**src/rtl/ps2_pkg.sv**
```systemverilog
// Shared PS/2 definitions: controller states, odd parity and default timing.
// Timing defaults are expressed in microseconds and scaled by the system clock.
package ps2_pkg;

    typedef enum logic [2:0] {
        IDLE,
        INHIBIT,
        START,
        WAIT_EDGE,
        WAIT_IDLE,
        DONE,
        ERR
    } ps2_state_e;

    localparam int DEF_CLK_FREQ_HZ  = 50_000_000;
    localparam int INHIBIT_US       = 120;
    localparam int START_TIMEOUT_US = 15_000;
    localparam int XFER_TIMEOUT_US  = 2_000;
    localparam int DEF_FILTER_LEN   = 8;

    function automatic int cycles_for_us(input int clk_hz, input int us);
        return (clk_hz / 1_000_000) * us;
    endfunction

    localparam int DEF_INHIBIT_CYCLES = cycles_for_us(DEF_CLK_FREQ_HZ, INHIBIT_US);
    localparam int DEF_START_TIMEOUT  = cycles_for_us(DEF_CLK_FREQ_HZ, START_TIMEOUT_US);
    localparam int DEF_XFER_TIMEOUT   = cycles_for_us(DEF_CLK_FREQ_HZ, XFER_TIMEOUT_US);

    // Odd parity: the parity bit makes the total count of ones odd.
    function automatic logic odd_parity(input logic [7:0] b);
        return ~^b;
    endfunction

    function automatic int max3(input int a, input int b, input int c);
        int m;
        m = (a > b) ? a : b;
        return (m > c) ? m : c;
    endfunction

endpackage

```
**src/rtl/ps2_line_filter.sv**
```systemverilog
// Pad conditioner: 2-FF synchronizer then a FILTER_LEN-sample agreement filter, idle-high.
// Latency: 2 sync cycles + FILTER_LEN samples before filt_out follows a pad change.
// Backpressure: none; free-running every clock.
module ps2_line_filter #(
    parameter int FILTER_LEN = 8
) (
    input  logic clk,
    input  logic reset,
    input  logic pad_in,
    output logic filt_out
);

    localparam int CW = (FILTER_LEN > 1) ? $clog2(FILTER_LEN) : 1;

    logic          sync1_q, sync2_q;
    logic          filt_q, filt_d;
    logic [CW-1:0] cnt_q, cnt_d;

    always_ff @(posedge clk or negedge reset) begin
        if (!reset) begin
            sync1_q <= 1'b1;
            sync2_q <= 1'b1;
            filt_q  <= 1'b1;
            cnt_q   <= '0;
        end else begin
            sync1_q <= pad_in;
            sync2_q <= sync1_q;
            filt_q  <= filt_d;
            cnt_q   <= cnt_d;
        end
    end

    // Any sample that agrees with the current output restarts the run count.
    always_comb begin
        filt_d = filt_q;
        cnt_d  = '0;
        if (sync2_q != filt_q) begin
            if (cnt_q == CW'(FILTER_LEN - 1)) begin
                filt_d = sync2_q;
            end else begin
                cnt_d = cnt_q + 1'b1;
            end
        end
    end

    assign filt_out = filt_q;

endmodule

```
**src/rtl/ps2_host_tx.sv**
```systemverilog
// PS/2 host-to-device transmitter: inhibit, start, 8 data LSB first, odd parity, stop, ACK check.
// Latency: INHIBIT_CYCLES then device-clocked; outputs registered, oe updates 1 cycle after edge detect.
// Backpressure: tx_ready only in IDLE; tx_valid ignored while busy.
module ps2_host_tx import ps2_pkg::*; #(
    parameter int CLK_FREQ_HZ    = DEF_CLK_FREQ_HZ,
    parameter int INHIBIT_CYCLES = cycles_for_us(CLK_FREQ_HZ, INHIBIT_US),
    parameter int START_TIMEOUT  = cycles_for_us(CLK_FREQ_HZ, START_TIMEOUT_US),
    parameter int XFER_TIMEOUT   = cycles_for_us(CLK_FREQ_HZ, XFER_TIMEOUT_US),
    parameter int FILTER_LEN     = DEF_FILTER_LEN
) (
    input  logic       clk,
    input  logic       reset,
    input  logic [7:0] tx_data,
    input  logic       tx_valid,
    output logic       tx_ready,
    output logic       busy,
    output logic       done,
    output logic       error,
    input  logic       ps2_clk_in,
    input  logic       ps2_dat_in,
    output logic       ps2_clk_oe,
    output logic       ps2_dat_oe
);

    localparam int TMAX = max3(INHIBIT_CYCLES, START_TIMEOUT, XFER_TIMEOUT);
    localparam int TW   = $clog2(TMAX + 1);

    ps2_state_e    state_q, state_d;
    logic [TW-1:0] timer_q, timer_d;
    logic [3:0]    bit_q, bit_d;
    logic [7:0]    data_q, data_d;
    logic          clk_oe_q, clk_oe_d;
    logic          dat_oe_q, dat_oe_d;
    logic          done_q, done_d;
    logic          error_q, error_d;
    logic          nack_q, nack_d;
    logic          clk_prev_q, clk_prev_d;

    logic          clk_filt, dat_filt, clk_fall;
    logic [TW-1:0] timeout_lim;

    ps2_line_filter #(.FILTER_LEN(FILTER_LEN)) u_clk_filter (
        .clk      (clk),
        .reset    (reset),
        .pad_in   (ps2_clk_in),
        .filt_out (clk_filt)
    );

    ps2_line_filter #(.FILTER_LEN(FILTER_LEN)) u_dat_filter (
        .clk      (clk),
        .reset    (reset),
        .pad_in   (ps2_dat_in),
        .filt_out (dat_filt)
    );

    always_ff @(posedge clk or negedge reset) begin
        if (!reset) begin
            state_q    <= IDLE;
            timer_q    <= '0;
            bit_q      <= '0;
            data_q     <= '0;
            clk_oe_q   <= 1'b0;
            dat_oe_q   <= 1'b0;
            done_q     <= 1'b0;
            error_q    <= 1'b0;
            nack_q     <= 1'b0;
            clk_prev_q <= 1'b1;
        end else begin
            state_q    <= state_d;
            timer_q    <= timer_d;
            bit_q      <= bit_d;
            data_q     <= data_d;
            clk_oe_q   <= clk_oe_d;
            dat_oe_q   <= dat_oe_d;
            done_q     <= done_d;
            error_q    <= error_d;
            nack_q     <= nack_d;
            clk_prev_q <= clk_prev_d;
        end
    end

    assign clk_fall = clk_prev_q & ~clk_filt;

    // timer_q counts cycles since the reference point (clock release, then first edge);
    // firing two short lets ERR and DONE land done exactly on the limit.
    assign timeout_lim = (bit_q == 4'd0) ? TW'(START_TIMEOUT - 2) : TW'(XFER_TIMEOUT - 2);

    always_comb begin
        state_d    = state_q;
        timer_d    = timer_q;
        bit_d      = bit_q;
        data_d     = data_q;
        clk_oe_d   = clk_oe_q;
        dat_oe_d   = dat_oe_q;
        done_d     = 1'b0;
        error_d    = error_q;
        nack_d     = nack_q;
        clk_prev_d = clk_filt;

        case (state_q)
            IDLE: begin
                if (tx_valid) begin
                    data_d   = tx_data;
                    state_d  = INHIBIT;
                    clk_oe_d = 1'b1;
                    timer_d  = '0;
                    nack_d   = 1'b0;
                    error_d  = 1'b0;
                end
            end
            INHIBIT: begin
                timer_d = timer_q + 1'b1;
                if (timer_q == TW'(INHIBIT_CYCLES - 2)) begin
                    state_d  = START;
                    dat_oe_d = 1'b1;
                end
            end
            START: begin
                state_d  = WAIT_EDGE;
                clk_oe_d = 1'b0;
                bit_d    = '0;
                timer_d  = '0;
            end
            WAIT_EDGE: begin
                timer_d = timer_q + 1'b1;
                if (timer_q == timeout_lim) begin
                    state_d  = ERR;
                    clk_oe_d = 1'b0;
                    dat_oe_d = 1'b0;
                end else if (clk_fall) begin
                    bit_d = bit_q + 1'b1;
                    if (bit_q == 4'd0) begin
                        timer_d = TW'(1);
                    end
                    if (bit_q < 4'd8) begin
                        dat_oe_d = ~data_q[bit_q[2:0]];
                    end else if (bit_q == 4'd8) begin
                        dat_oe_d = ~odd_parity(data_q);
                    end else if (bit_q == 4'd9) begin
                        dat_oe_d = 1'b0;
                    end else begin
                        nack_d  = dat_filt;
                        state_d = WAIT_IDLE;
                    end
                end
            end
            WAIT_IDLE: begin
                if (clk_filt && dat_filt) begin
                    state_d = DONE;
                    done_d  = 1'b1;
                    error_d = nack_q;
                end
            end
            DONE: begin
                state_d = IDLE;
            end
            ERR: begin
                clk_oe_d = 1'b0;
                dat_oe_d = 1'b0;
                state_d  = DONE;
                done_d   = 1'b1;
                error_d  = 1'b1;
            end
            default: begin
                state_d = IDLE;
            end
        endcase
    end

    assign tx_ready   = (state_q == IDLE);
    assign busy       = (state_q != IDLE);
    assign done       = done_q;
    assign error      = error_q;
    assign ps2_clk_oe = clk_oe_q;
    assign ps2_dat_oe = dat_oe_q;

endmodule

```
**config.mk**
```make
export PLATFORM = ihp-sg13g2
export DESIGN_NAME = ps2_host_tx
export DESIGN_NICKNAME = d
export VERILOG_FILES = /design/src/rtl/ps2_pkg.sv /design/src/rtl/ps2_line_filter.sv /design/src/rtl/ps2_host_tx.sv
export SDC_FILE = /design/constraint.sdc
export NUM_CORES = 1
export LEC_CHECK = 0
export BUFFER_PORTS_ARGS = -buffer_cell sg13g2_buf_2
export CAP_MARGIN = 20
export CORE_UTILIZATION = 55
export DETAILED_ROUTE_END_ITERATION = 7
export GPL_ROUTABILITY_DRIVEN = 1
export PLACE_DENSITY = 0.78
export SLEW_MARGIN = 20
export SYNTH_ARGS = -nofsm -noshare
export SYNTH_HDL_FRONTEND = slang
export SYNTH_SLANG_ARGS = --single-unit
```
**constraint.sdc**
```tcl
create_clock -name clk -period 1.5 [get_ports clk]
set_clock_uncertainty 0.15 [all_clocks]
set_input_delay 0.375 -clock clk [delete_from_list [all_inputs] [get_ports clk]]
set_output_delay 0.375 -clock clk [all_outputs]
set_load 0.1 [all_outputs]
```
# == Word level (Yosys, flattened, before mapping) ==
# Index checks and enable logic that the tools add are counted.
# classes
magnitude_cmp,2
reduce_logical,22
muxes,45
eq_ne,27
n_addsub,4
n_bitwise,4
# ops
op,n
20-bit 2-to-1 mux,5
20-bit case mux with 4 select lines,1
3-bit 2-to-1 mux,12
"20-bit by 1-bit adder with 20-bit output, second input constant",1
"20-bit by 13-bit == test with 1-bit output, second input constant",1
20-bit == test,1
"2-bit inequality test, second input constant",9
3-bit case mux with 6 select lines,1
1-bit 2-to-1 mux,17
7-bit AND reduction,2
"3-bit == test, second input constant",4
"3-bit inequality test, second input constant",4
3-bit nonzero test,4
1-bit case mux with 3 select lines,3
3-bit AND reduction,3
"4-bit == test, second input constant",2
4-bit 2-to-1 mux,2
4-bit case mux with 2 select lines,1
2-bit AND reduction,4
8-bit XNOR reduction,1
"3-bit by 1-bit adder with 3-bit output, second input constant",2
"3-bit by 2-bit == test with 1-bit output, second input constant",2
"5-bit inequality test, second input constant",1
"4-bit by 1-bit adder with 4-bit output, second input constant",1
other kinds (15),20
# totals
ff_bits,53
wordCells,122

# == Depth between registers and ports, before layout ==
# Gate-level depths: netlist (run 1).
# logic_depth
depth_word,7
mapped_depth,8

# == Hierarchy ==
# Synthesis (run 1) repeated with hierarchy kept, for this count alone.
# unflattened
cells_unflattened,330
hier_area_um2,5449.9
# by_module_without_submodules
mod,seq_area_each_um2,instances,area_each_um2,cells_each
ps2_host_tx,2008.5,1,4640.7,296
ps2_line_filter,293.9,2,404.6,17

# == Worst setup path after synthesis (run 1) ==
# No wires, ideal clock.
# synth_path
kind,register -> output
startpoint,register state_q[2]
endpoint,output busy
arrival_time_ns,2.102
slack_ns,-1.127
stages_incl_launch_ff,4
path_buffers,1
path_cell_list,dfrbpq_1 > buf_1 > nor3_1 > inv_1
# synth_between
elab_chain_cells,1
# synth_rtl
item,line,source
start: declaration,ps2_host_tx.sv:28,"ps2_state_e state_q, state_d;"
start signal: assignment,ps2_host_tx.sv:69,state_q <= state_d;
3-bit nonzero test,ps2_host_tx.sv:171,assign busy = (state_q != IDLE);
end: declaration,ps2_host_tx.sv:16,"output logic busy,"
# Every way passes these cells.

# == Worst setup path in the final report (run 1) ==
# layout_path
startpoint,register timer_q[8]
endpoint,register timer_q[19]
# layout_between
elab_chain_cells,5
# layout_rtl
item,line,source
start: declaration,ps2_host_tx.sv:29,"logic [TW-1:0] timer_q, timer_d;"
start signal: assignment,ps2_host_tx.sv:70,timer_q <= timer_d;
20-bit by 1-bit adder with 20-bit output,"ps2_host_tx.sv:112, ps2_host_tx.sv:125",
20-bit 2-to-1 mux,ps2_host_tx.sv:132,if (bit_q == 4'd0) begin
20-bit 2-to-1 mux,ps2_host_tx.sv:130,end else if (clk_fall) begin
20-bit 2-to-1 mux,ps2_host_tx.sv:126,if (timer_q == timeout_lim) begin
20-bit case mux with 4 select lines *,ps2_host_tx.sv:100,case (state_q)
# Every way passes the cells marked *; elsewhere a longest branch is shown, timed or not.
# A chain may end at the register's enable or synchronous reset.

==> results of run 1 <==
==> registers in the layout (all words and copies together), names as in the netlist, 3 cells and up <==
register	flops
data_q	8
timer_q	20
u_clk_filter.cnt_q	3
bit_q	4
state_q	3
u_dat_filter.cnt_q	3
==> critical path, stage by stage (launching register included) <==
cell and delay, ns:
dfrbpq_1 0.25, and2_1 0.15, nand4_1 0.20, or3_1 0.21, a221oi_1 0.14, buf_4 0.16
a21oi_2 0.04, nand2b_1 0.04
==> stage by stage <==
step           hold slack [ns]  instances  setup slack [ns]
2_1_floorplan           0.0336        340            -0.150
3_3_place_gp            0.0357        400           -0.0121
3_5_place_dp            0.0355        400            0.0157
4_1_cts                 0.0493        413          0.000463
5_1_grt                 0.0531        425           -0.0716
6_report                0.0474        425            0.0321
==> routing by layer <==
| metal | vias to the layer above | part of all wire |
|---|---|---|
| Metal4 | 2 | 0.038 |
| Metal3 | 84 | 0.44 |
| Metal5 | - | 0.0013 |
| Metal2 | 1208 | 0.52 |
| Metal1 | 1421 | - |
==> worst max path at each step <==
stage / startpoint / to / slack [ns]
3_3_place_gp: timer_q[11] / timer_q[12] / -0.01
6_report: timer_q[8] / timer_q[19] / 0.03
5_1_grt: timer_q[8] / timer_q[8] / -0.07
4_1_cts: timer_q[11] / timer_q[12] / 0.0005
3_5_place_dp: timer_q[11] / timer_q[12] / 0.02
2_1_floorplan: state_q[1] / busy / -0.15
==> kinds of logic after synthesis <==
group | share of synthesized area
xor+xnor | 0.0332
simple gates | 0.246
compound gates | 0.132
mux | 0.0644
flops | 0.456
buf+inv | 0.0679
==> power by group <==
part	total [mW]	switching, mW	internal, mW
Combinational	1.98	1.11	0.868
Clock	0.527	0.299	0.227
Sequential	2.67	0.224	2.44
==> cells in the final DEF (no fill, tap or decap), types with 7 or more instances in the layout <==
cell,instances
a21o_1,9
a21oi_1,19
a21oi_2,8
a22oi_1,11
and2_1,8
buf_1,60
buf_2,25
buf_4,12
dfrbpq_1,42
dfrbpq_2,11
inv_1,21
mux2_1,16
nand2_1,21
nand2b_1,20
nand3_1,13
nand4_1,15
nor2_1,14
nor2b_1,9
nor3_1,7
o21ai_1,27
xnor2_1,10
==> layout make-up <==
class	instances	area, sq um
Multi-Input combinational cell	250	2790
Clock buffer	9	131
Timing Repair Buffer	91	777
Clock inverter	3	16.3
Sequential cell	53	2620
Fill cell	490	3510
Inverter	19	109
==> repair_timing <==
item,4_1_cts,5_1_grt
setup endpoints to repair,6,30
resized for setup,4,30
pin swaps,1,23
setup buffers,1,13
==> run summary, run 1 <==
Share of cells above drive strength 1: 0.176
Post-layout util: 0.647
Worst Tran Pin Value: 0.263 ns
Fmax: 0.681 GHz
Setup violators final: 0
Number of global-route vias before repair: 2,716
Final count of pins violating max slew: 0
IO Pins: 19
Final net count: 437
Post-synth top cells: 53 x dfrbpq_1, 27 x a21oi_1, 27 x o21ai_1, 22 x nand2_1, 20 x nand2b_1
Most common cell in the netlist: dfrbpq_1
Startpoint types: flip-flop
Synth cell types: 33
RePlAce Congestion: 0.465
Post-DP HPWL: 7.33 mm
Peak VDD IR: 6.73 mV
Starting Density: 0.572
# clock sinks: 53
First-pass DRT Iterations: 4
Clock tree buffer depth: 2
Mapped Avg Cell Area: 16.7 sq um
DRC errors left: 0
Initial DRC Count: 149
Final setup TNS: 0 ns
Syn Inst Count: 340
CTS H-tree depth: 3
Tap cells: 0
Metal4 routed WL: 369 microns
GRT Resource Usage Total: 0.0735
Max_cap viols: 0
Core box area: 0.00995 sq mm
Final worst path period need: 1.47 ns
RSZ-0062 raised after global routing: yes
Die Wd: 137 microns
Metal3 Wirelength: 4.25 mm
R2r setup slk: 0.03 ns
Die area: 0.0187 sq mm
WHS Endpoint: u_clk_filter.sync2_q
Crit path DAT: 1.43 ns
Grt ovf: 0
# hold bufs at CTS: 0
Hold Path Depth: 0
Final instance area: 0.00644 sq mm
Leak Pwr: 257 nW
Metal2 wire length: 5.04 mm
Vias: 2,715
Pwr per Cell Area: 804 mW/mm^2
Inserted Diodes: 0
Area Growth Syn to Fin: 13.2%
Wire per inst: 22.8 microns
Metal4 Track Usage GR: 0.000507
Vias/cell: 6.39
Max-fanout violation count: 0
Worst-case reg-to-reg path depth: 7
Post-synth top area share: 0.456
Mapped Nets: 353
Critical Path RT: 1.47 ns
#FFs+latches synth: 53
Port Buffer Count: 18
Clock tree from TritonCTS: built
Initial antenna violation count: 0
Height of the die: 137 microns
Metal2 track demand over resource: 0.184
Drt total wl: 9.67 mm
First-pass GRT wire length: 15.7 mm
Slew margin rel.: 0.895
Worst-skew pair later-pin latency: 0.24 ns
RR Endpoint: timer_q[19]
Row count: 26
ANT nets after route: 0
Hold_sp: u_clk_filter.sync1_q
Final period util: 0.979
Inserted Clock Buffers: 9
Yosys Warn Count: 1
Status: finished, final reports clean
Metal3 GRT Util: 0.118
Sequential fraction of the synthesis area: 0.456
Worst R2R Start: timer_q[8]
CTS Root Cell: buf_4
Placed Instance Area: 0.00606 sq mm
Hold crit path type: reg -> reg
Dominant synthesized flop cell: dfrbpq_1
Hold violation count in the final report: 0
Pin count of the biggest net entering global routing: 9
Post-synth top area cell: dfrbpq_1
Total power draw: 5.18 mW
Main area contributors after synthesis: dfrbpq_1 46%, mux2_1 5.1%, a21oi_1 4.3%
Reg clk slew, reported paths: 0.05 ns
Crit Path Max Fanout: 6
GRT Max-Usage Layer: Metal2
Synth Cell Area: 0.00569 sq mm
Setup crit end kind: flip-flop
Worst setup path class: reg -> reg
(Power assumes the default switching activity.)
==> run 2: changes to the inputs <==
--- a/config.mk
+++ b/config.mk
@@ -5,9 +5,10 @@
 export SDC_FILE = /design/constraint.sdc
 export NUM_CORES = 1
 export LEC_CHECK = 0
+export ABC_AREA = 1
 export BUFFER_PORTS_ARGS = -buffer_cell sg13g2_buf_2
 export CAP_MARGIN = 20
-export CORE_UTILIZATION = 55
+export CORE_UTILIZATION = 54
 export DETAILED_ROUTE_END_ITERATION = 7
 export GPL_ROUTABILITY_DRIVEN = 1
 export PLACE_DENSITY = 0.78
==> run summary, run 2 <==
Status: finished with violations
Failing checks: negative setup slack
Setup crit end kind: flip-flop
Simple-gate share of the synthesized area: 0.263 (+0.0174)
Worst setup path class: reg -> reg
Drt total wl: 8.97 mm (-7.3%)
Wire per inst: 21.1 microns (-7.5%)
Hold violation count in the final report: 0 (unchanged)
Initial DRC Count: 141 (-5.4%)
Most common cell in the netlist: nand2_1
Xor and xnor area share after synthesis: 0.0291 (-0.00403)
Crit-path cells: nand2_2 > nor2_2 > nand4_1 > nor3_2 > nand4_1 > nor3_2 > nand3_1 > nand3_1 > buf_4 > nand3_1
Final net count: 438 (+0.23%)
Mux contribution to synthesized area: 0.0328 (-0.0316)
Slew margin rel.: 0.914 (+0.0193)
# hold bufs at CTS: 0 (unchanged)
Row count: 25 (-3.8%)
Die area: 0.0172 sq mm (-8.1%)
GRT Resource Usage Total: 0.0713 (-0.00222)
P_sw: 1.65 mW (+0.78%)
Initial antenna violation count: 0 (unchanged)
Compound-Gate Fraction of Synth Area: 0.0954 (-0.0369)
IO Pins: 19 (unchanged)
CTS H-tree depth: 3 (unchanged)
Max_cap viols: 0 (unchanged)
Area Growth Syn to Fin: 20.0%
Clock tree from TritonCTS: built
DRC errors left: 0 (unchanged)
Leak Pwr: 224 nW (-13%)
Metal2 wire length: 4.94 mm (-1.9%)
Setup violators final: 14 (+14)
Vias: 2,549 (-6.1%)
Final worst setup slack: -0.0939 ns (-0.126 ns)
Die Wd: 131 microns (-4.1%)
Syn Inst Count: 330 (-2.9%)
Sequential fraction of the synthesis area: 0.521 (+0.0648)
# clock sinks: 53 (unchanged)
Metal3 Wirelength: 3.57 mm (-16%)
Reg power frac: 0.523 (+0.008)
Number of global-route vias before repair: 2,423 (-11%)
Port Buffer Count: 18 (unchanged)
Pin count of the biggest net entering global routing: 9 (unchanged)
Crit path DAT: 1.56 ns (+0.13 ns)
Total power draw: 5.10 mW (-1.5%)
CTS Root Cell: buf_4
Post-synth top cells: 55 x nand2_1, 53 x dfrbpq_1, 48 x inv_1, 36 x nor2_1, 28 x nand3_1
Post-synth top area share: 0.521 (+0.0648)
Dominant synthesized flop cell: dfrbpq_1
Share of cells above drive strength 1: 0.176 (-0.000414)
Dpl cells: 406 (+1.5%)
Reg clk slew, reported paths: 0.05 ns (about the same)
Worst R2R Start: timer_q[3]
Main area contributors after synthesis: dfrbpq_1 52%, nand2_1 8.0%, inv_1 5.2%
Register with the most flip-flops: timer_q
Final count of pins violating max slew: 0 (unchanged)
First-pass DRT Iterations: 4 (unchanged)
Pwr per Cell Area: 853 mW/mm^2 (+6.2%)
Hold crit path type: reg -> reg
Startpoint types: flip-flop
Max-fanout violation count: 0 (unchanged)
Largest stage delay on the critical path: 0.20 ns (-0.05 ns)
Critical Path RT: 1.46 ns (about the same)
Synth Cell Area: 0.00498 sq mm (-12%)
Yosys Warn Count: 1 (unchanged)
Commonest non-fill, non-tap cell in the layout: buf_1
ANT nets after route: 0 (unchanged)
Worst-skew pair later-pin latency: 0.24 ns (about the same)
#FFs+latches synth: 53 (unchanged)
Synth cell types: 24 (-27%)
Inserted Clock Buffers: 9 (unchanged)
Worst path most repeated cell: nand3_1
Post-DP HPWL: 6.73 mm (-8.2%)
RePlAce Congestion: 0.474 (+2.1%)
Metal4 routed WL: 396 microns (+7.3%)
Final period util: 1.06 (+0.0840)
Inserted Diodes: 0 (unchanged)
Clock tree buffer depth: 2 (unchanged)
Int Power: 3.45 mW (-2.5%)
Post-Place Setup Slack: -0.0976 ns (-0.113 ns)
Starting Density: 0.552 (-0.0197)
Height of the die: 131 microns (-4.1%)
Clk network pwr share: 0.104 (+0.002)
Setup crit start: timer_q[3]
Non-filler instance count after layout: 426 (+0.24%)
Final worst path period need: 1.59 ns (+0.126 ns)
First-pass GRT wire length: 14.1 mm (-10%)
Hold_sp: u_clk_filter.sync1_q
Peak VDD IR: 5.24 mV (-22%)
RSZ-0062 raised after global routing: yes
Most frequent cells in the layout: 57 x buf_1, 49 x nand2_1, 48 x inv_1, 48 x dfrbpq_1
Vias/cell: 5.98 (-6.3%)
Post-synth top area cell: dfrbpq_1
Max reg flops: 20 (unchanged)
Main combinational cell family by area after synthesis: simple AND/OR/NAND/NOR gates
CP max stage cell: dfrbpq_2
Core box area: 0.00903 sq mm (-9.3%)
Grt ovf: 0 (unchanged)
Mapped Nets: 343 (-2.8%)
Fmax: 0.627 GHz (-7.9%)
Worst Tran Pin Value: 0.215 ns (-0.0483 ns)
Combinational fraction of design power: 0.374 (-0.009)
Tap cells: 0 (unchanged)
Mapped Avg Cell Area: 15.1 sq um (-9.8%)
Sw frac: 0.323 (+0.00730)
Crit Path Max Fanout: 4 (-2)
Post-layout util: 0.662 (+0.0150)
Regs by FF count: timer_q: 20 flops, data_q: 8 flops, bit_q: 4 flops
[run 2: repair_timing]
action,in CTS,in global routing
gates cloned,0,0
setup buffers,4,5
pin swaps,3,10
setup endpoints to repair,17,30
gates resized for setup,5,32
[run 2: worst paths after layout]
kind | endpoint | slack, ns | cells past startpoint
hold reg to reg | u_clk_filter.sync2_q | 0.05 | 0
setup / recovery | timer_q[12] | -0.09 | 10
setup reg to reg | timer_q[12] | -0.09 | 10
max in group asynchronous | u_clk_filter.cnt_q[0] | 0.61 | 3
min in group asynchronous | timer_q[11] | 0.15 | 1
hold / removal | u_clk_filter.sync2_q | 0.05 | 0
[run 2: cell type report]
type / count / area, sq um
Sequential cell: 53 / 2610
Timing Repair Buffer: 88 / 740
Clock inverter: 3 / 16.3
Clock buffer: 9 / 131
Inverter: 48 / 270
Multi-Input combinational cell: 225 / 2210
Fill cell: 454 / 3050
[run 2: critical path, delay by kind of cell, from the launching register on]
family	cells	cell delay, ns
DFF	1	0.20
buffers and inverters	1	0.12
and+or+nand+nor	9	1.01
[run 2: routing by layer]
metal   part of all wire  up-vias  GRT usage
Metal5            0.0062        -          0
Metal3              0.40       79      0.101
Metal2              0.55     1133      0.196
Metal4             0.044       10   0.000827
Metal1                 -     1327          -
[run 2: kinds of logic after synthesis]
kind of cell,after synthesis
XOR/XNOR,10
AND/OR/NAND/NOR,157
AO/OA/AOI/OAI,49
buffers and inverters,52
flip-flops,53
multiplexers,9
[run 2: stage by stage]
step                      TNS (ns)  area (sq um)  hold WS [ns]
after floorplan             -0.951          4990        0.0336
after global placement      -0.109          5590        0.0342
after detailed placement    -0.579          5590        0.0381
after CTS                   -0.426          5790        0.0519
after global routing         -2.78          5980        0.0585
final                       -0.782          5980        0.0493
[run 2: power by group through the flow]
stage | Clock [mW] | Combinational [mW] | Sequential [mW]
after floorplan | 0 | 1.11 | 2.75
after global placement | 0 | 1.68 | 2.67
after detailed placement | 0 | 1.72 | 2.68
after CTS | 0.545 | 1.77 | 2.65
after global routing | 0.590 | 2.10 | 2.69
final | 0.528 | 1.90 | 2.67
==> run 3: changes to the inputs <==
--- a/config.mk
+++ b/config.mk
@@ -8,6 +8,7 @@
 export ABC_AREA = 1
 export BUFFER_PORTS_ARGS = -buffer_cell sg13g2_buf_2
 export CAP_MARGIN = 20
+export CORE_ASPECT_RATIO = 2
 export CORE_UTILIZATION = 54
 export DETAILED_ROUTE_END_ITERATION = 7
 export GPL_ROUTABILITY_DRIVEN = 1
==> run summary, run 3 (synthesis results as in run 2) <==
Fmax: 0.627 GHz (about the same)
Clock tree from TritonCTS: built
Row count: 35 (+40%)
Core box area: 0.00889 sq mm (-1.5%)
Commonest non-fill, non-tap cell in the layout: buf_1
Clock tree buffer depth: 2 (unchanged)
Die area: 0.0176 sq mm (+2.4%)
Failing checks: negative setup slack
# clock sinks: 53 (unchanged)
Starting Density: 0.560 (+0.00845)
First-pass GRT wire length: 15.5 mm (+9.4%)
Metal4 routed WL: 927 microns (+130%)
Tap cells: 0 (unchanged)
Slew margin rel.: 0.896 (-0.0183)
Setup violators final: 9 (-5)
Metal3 Wirelength: 2.96 mm (-17%)
Startpoint types: flip-flop
Hold crit path type: reg -> reg
Pin count of the biggest net entering global routing: 9 (unchanged)
Vias/cell: 6.17 (+3.1%)
Status: finished with violations
Grt ovf: 0 (unchanged)
Port Buffer Count: 18 (unchanged)
Setup crit end kind: flip-flop
CTS H-tree depth: 3 (unchanged)
Drt total wl: 9.48 mm (+5.7%)
Final net count: 440 (+0.46%)
CTS Root Cell: buf_4
Metal2 wire length: 5.59 mm (+13%)
Dpl cells: 405 (-0.25%)
Worst Tran Pin Value: 0.261 ns (+0.0460 ns)
Max reg flops: 20 (unchanged)
Final period util: 1.06 (about the same)
Final worst setup slack: -0.0939 ns (+0.0000646 ns)
Die Wd: 103 microns (-21%)
Inserted Clock Buffers: 9 (unchanged)
RePlAce Congestion: 0.458 (-3.4%)
Critical Path RT: 1.46 ns (about the same)
Wire per inst: 21.9 microns (+4.2%)
Post-layout util: 0.677 (+0.0144)
RSZ-0062 raised after global routing: yes
Final hold slack: 0.0480 ns (-0.00130 ns)
Final worst path period need: 1.59 ns (-0.0000646 ns)
Most frequent cells in the layout: 64 x buf_1, 48 x inv_1, 48 x nand2_1, 45 x dfrbpq_1
IO Pins: 19 (unchanged)
Hold violation count in the final report: 0 (unchanged)
GRT Resource Usage Total: 0.0818 (+0.0105)
Max_cap viols: 0 (unchanged)
Leak Pwr: 214 nW (-4.2%)
DRC errors left: 0 (unchanged)
Post-DP HPWL: 7.52 mm (+12%)
Vias: 2,664 (+4.5%)
Crit Path Max Fanout: 4 (unchanged)
First-pass DRT Iterations: 4 (unchanged)
Max-fanout violation count: 0 (unchanged)
Worst setup path class: reg -> reg
Register with the most flip-flops: timer_q
Final setup TNS: -0.587 ns (+0.195 ns)
Area Growth Syn to Fin: 20.7%
Reg clk slew, reported paths: 0.05 ns (about the same)
Regs by FF count: timer_q: 20 flops, data_q: 8 flops, bit_q: 4 flops
Peak VDD IR: 5.58 mV (+6.5%)
Final count of pins violating max slew: 0 (unchanged)
Inserted Diodes: 0 (unchanged)
Height of the die: 171 microns (+30%)
Initial antenna violation count: 0 (unchanged)
Worst-skew pair later-pin latency: 0.24 ns (about the same)
Non-filler instance count after layout: 432 (+1.4%)
Number of global-route vias before repair: 2,480 (+2.4%)
Initial DRC Count: 210 (+49%)
ANT nets after route: 0 (unchanged)
Share of cells above drive strength 1: 0.171 (-0.00476)
Pwr per Cell Area: 856 mW/mm^2 (+0.33%)
Crit path DAT: 1.56 ns (about the same)
-- run 3: cell count changes in the layout (fill, tap and decap cells not counted), sizes merged --
| cell | change |
|---|---|
| buf | +6 |
-- run 3: final timing paths --
kind	start	end	slack (ns)	depth (start not counted)
max	timer_q[3]	timer_q[18]	-0.09	11
max reg2reg	timer_q[3]	timer_q[18]	-0.09	11
min reg2reg	u_dat_filter.sync1_q	u_dat_filter.sync2_q	0.05	0
min	u_dat_filter.sync1_q	u_dat_filter.sync2_q	0.05	0
min in group asynchronous	reset	u_clk_filter.sync2_q	0.22	1
max in group asynchronous	reset	timer_q[2]	0.68	3
-- run 3: power by group --
part / internal (mW) / total, mW / switching, mW
registers: 2.49 / 2.68 / 0.194
clock network: 0.257 / 0.566 / 0.308
logic: 0.746 / 1.90 / 1.16
total: 3.49 / 5.15 / 1.66
-- run 3: repair_timing --
action / CTS / global route
pin swaps: 8 / 7
hold buffers: 0 / 0
gates resized for setup: 16 / 18
cloned: 0 / 0
setup buffers: 8 / 7
endpoints found under the setup margin: 17 / 28
-- run 3: area by class of cell --
cell class	count	area (sq um)
Inverter	48	267
Multi-Input combinational cell	225	2190
Clock inverter	3	16.3
Sequential cell	53	2610
Timing Repair Buffer	90	771
Clock buffer	13	160
Fill cell	433	2880
-- run 3: worst max-delay path, stage by stage, from the launching register on --
cell and delay [ns]:
dfrbpq_2 0.20, nand2_2 0.06, nor2_2 0.06, nand4_1 0.14
nor3_2 0.11, nand4_1 0.15, nor3_2 0.14, nand3_1 0.17
buf_2 0.13, nand2_2 0.03, nand3_1 0.07, o21ai_1 0.05
-- run 3: metal layers --
| metal | global-route usage | up-vias | part of all wire |
|---|---|---|---|
| Metal4 | 0.00509 | 0 | 0.098 |
| Metal3 | 0.0845 | 132 | 0.31 |
| Metal5 | 0 | - | 0 |
| Metal1 | - | 1342 | - |
| Metal2 | 0.266 | 1190 | 0.59 |
-- run 3: through the flow --
| step | cell area [sq um] | power [mW] | setup slack [ns] |
|---|---|---|---|
| 6_report | 6010 | 5.15 | -0.0939 |
| 5_1_grt | 6010 | 5.45 | -0.241 |
| 4_1_cts | 5910 | 5.08 | -0.0700 |
| 3_5_place_dp | 5630 | 4.45 | -0.0919 |
| 3_3_place_gp | 5630 | 4.41 | -0.0408 |
| 2_1_floorplan | 4990 | 3.86 | -0.147 |
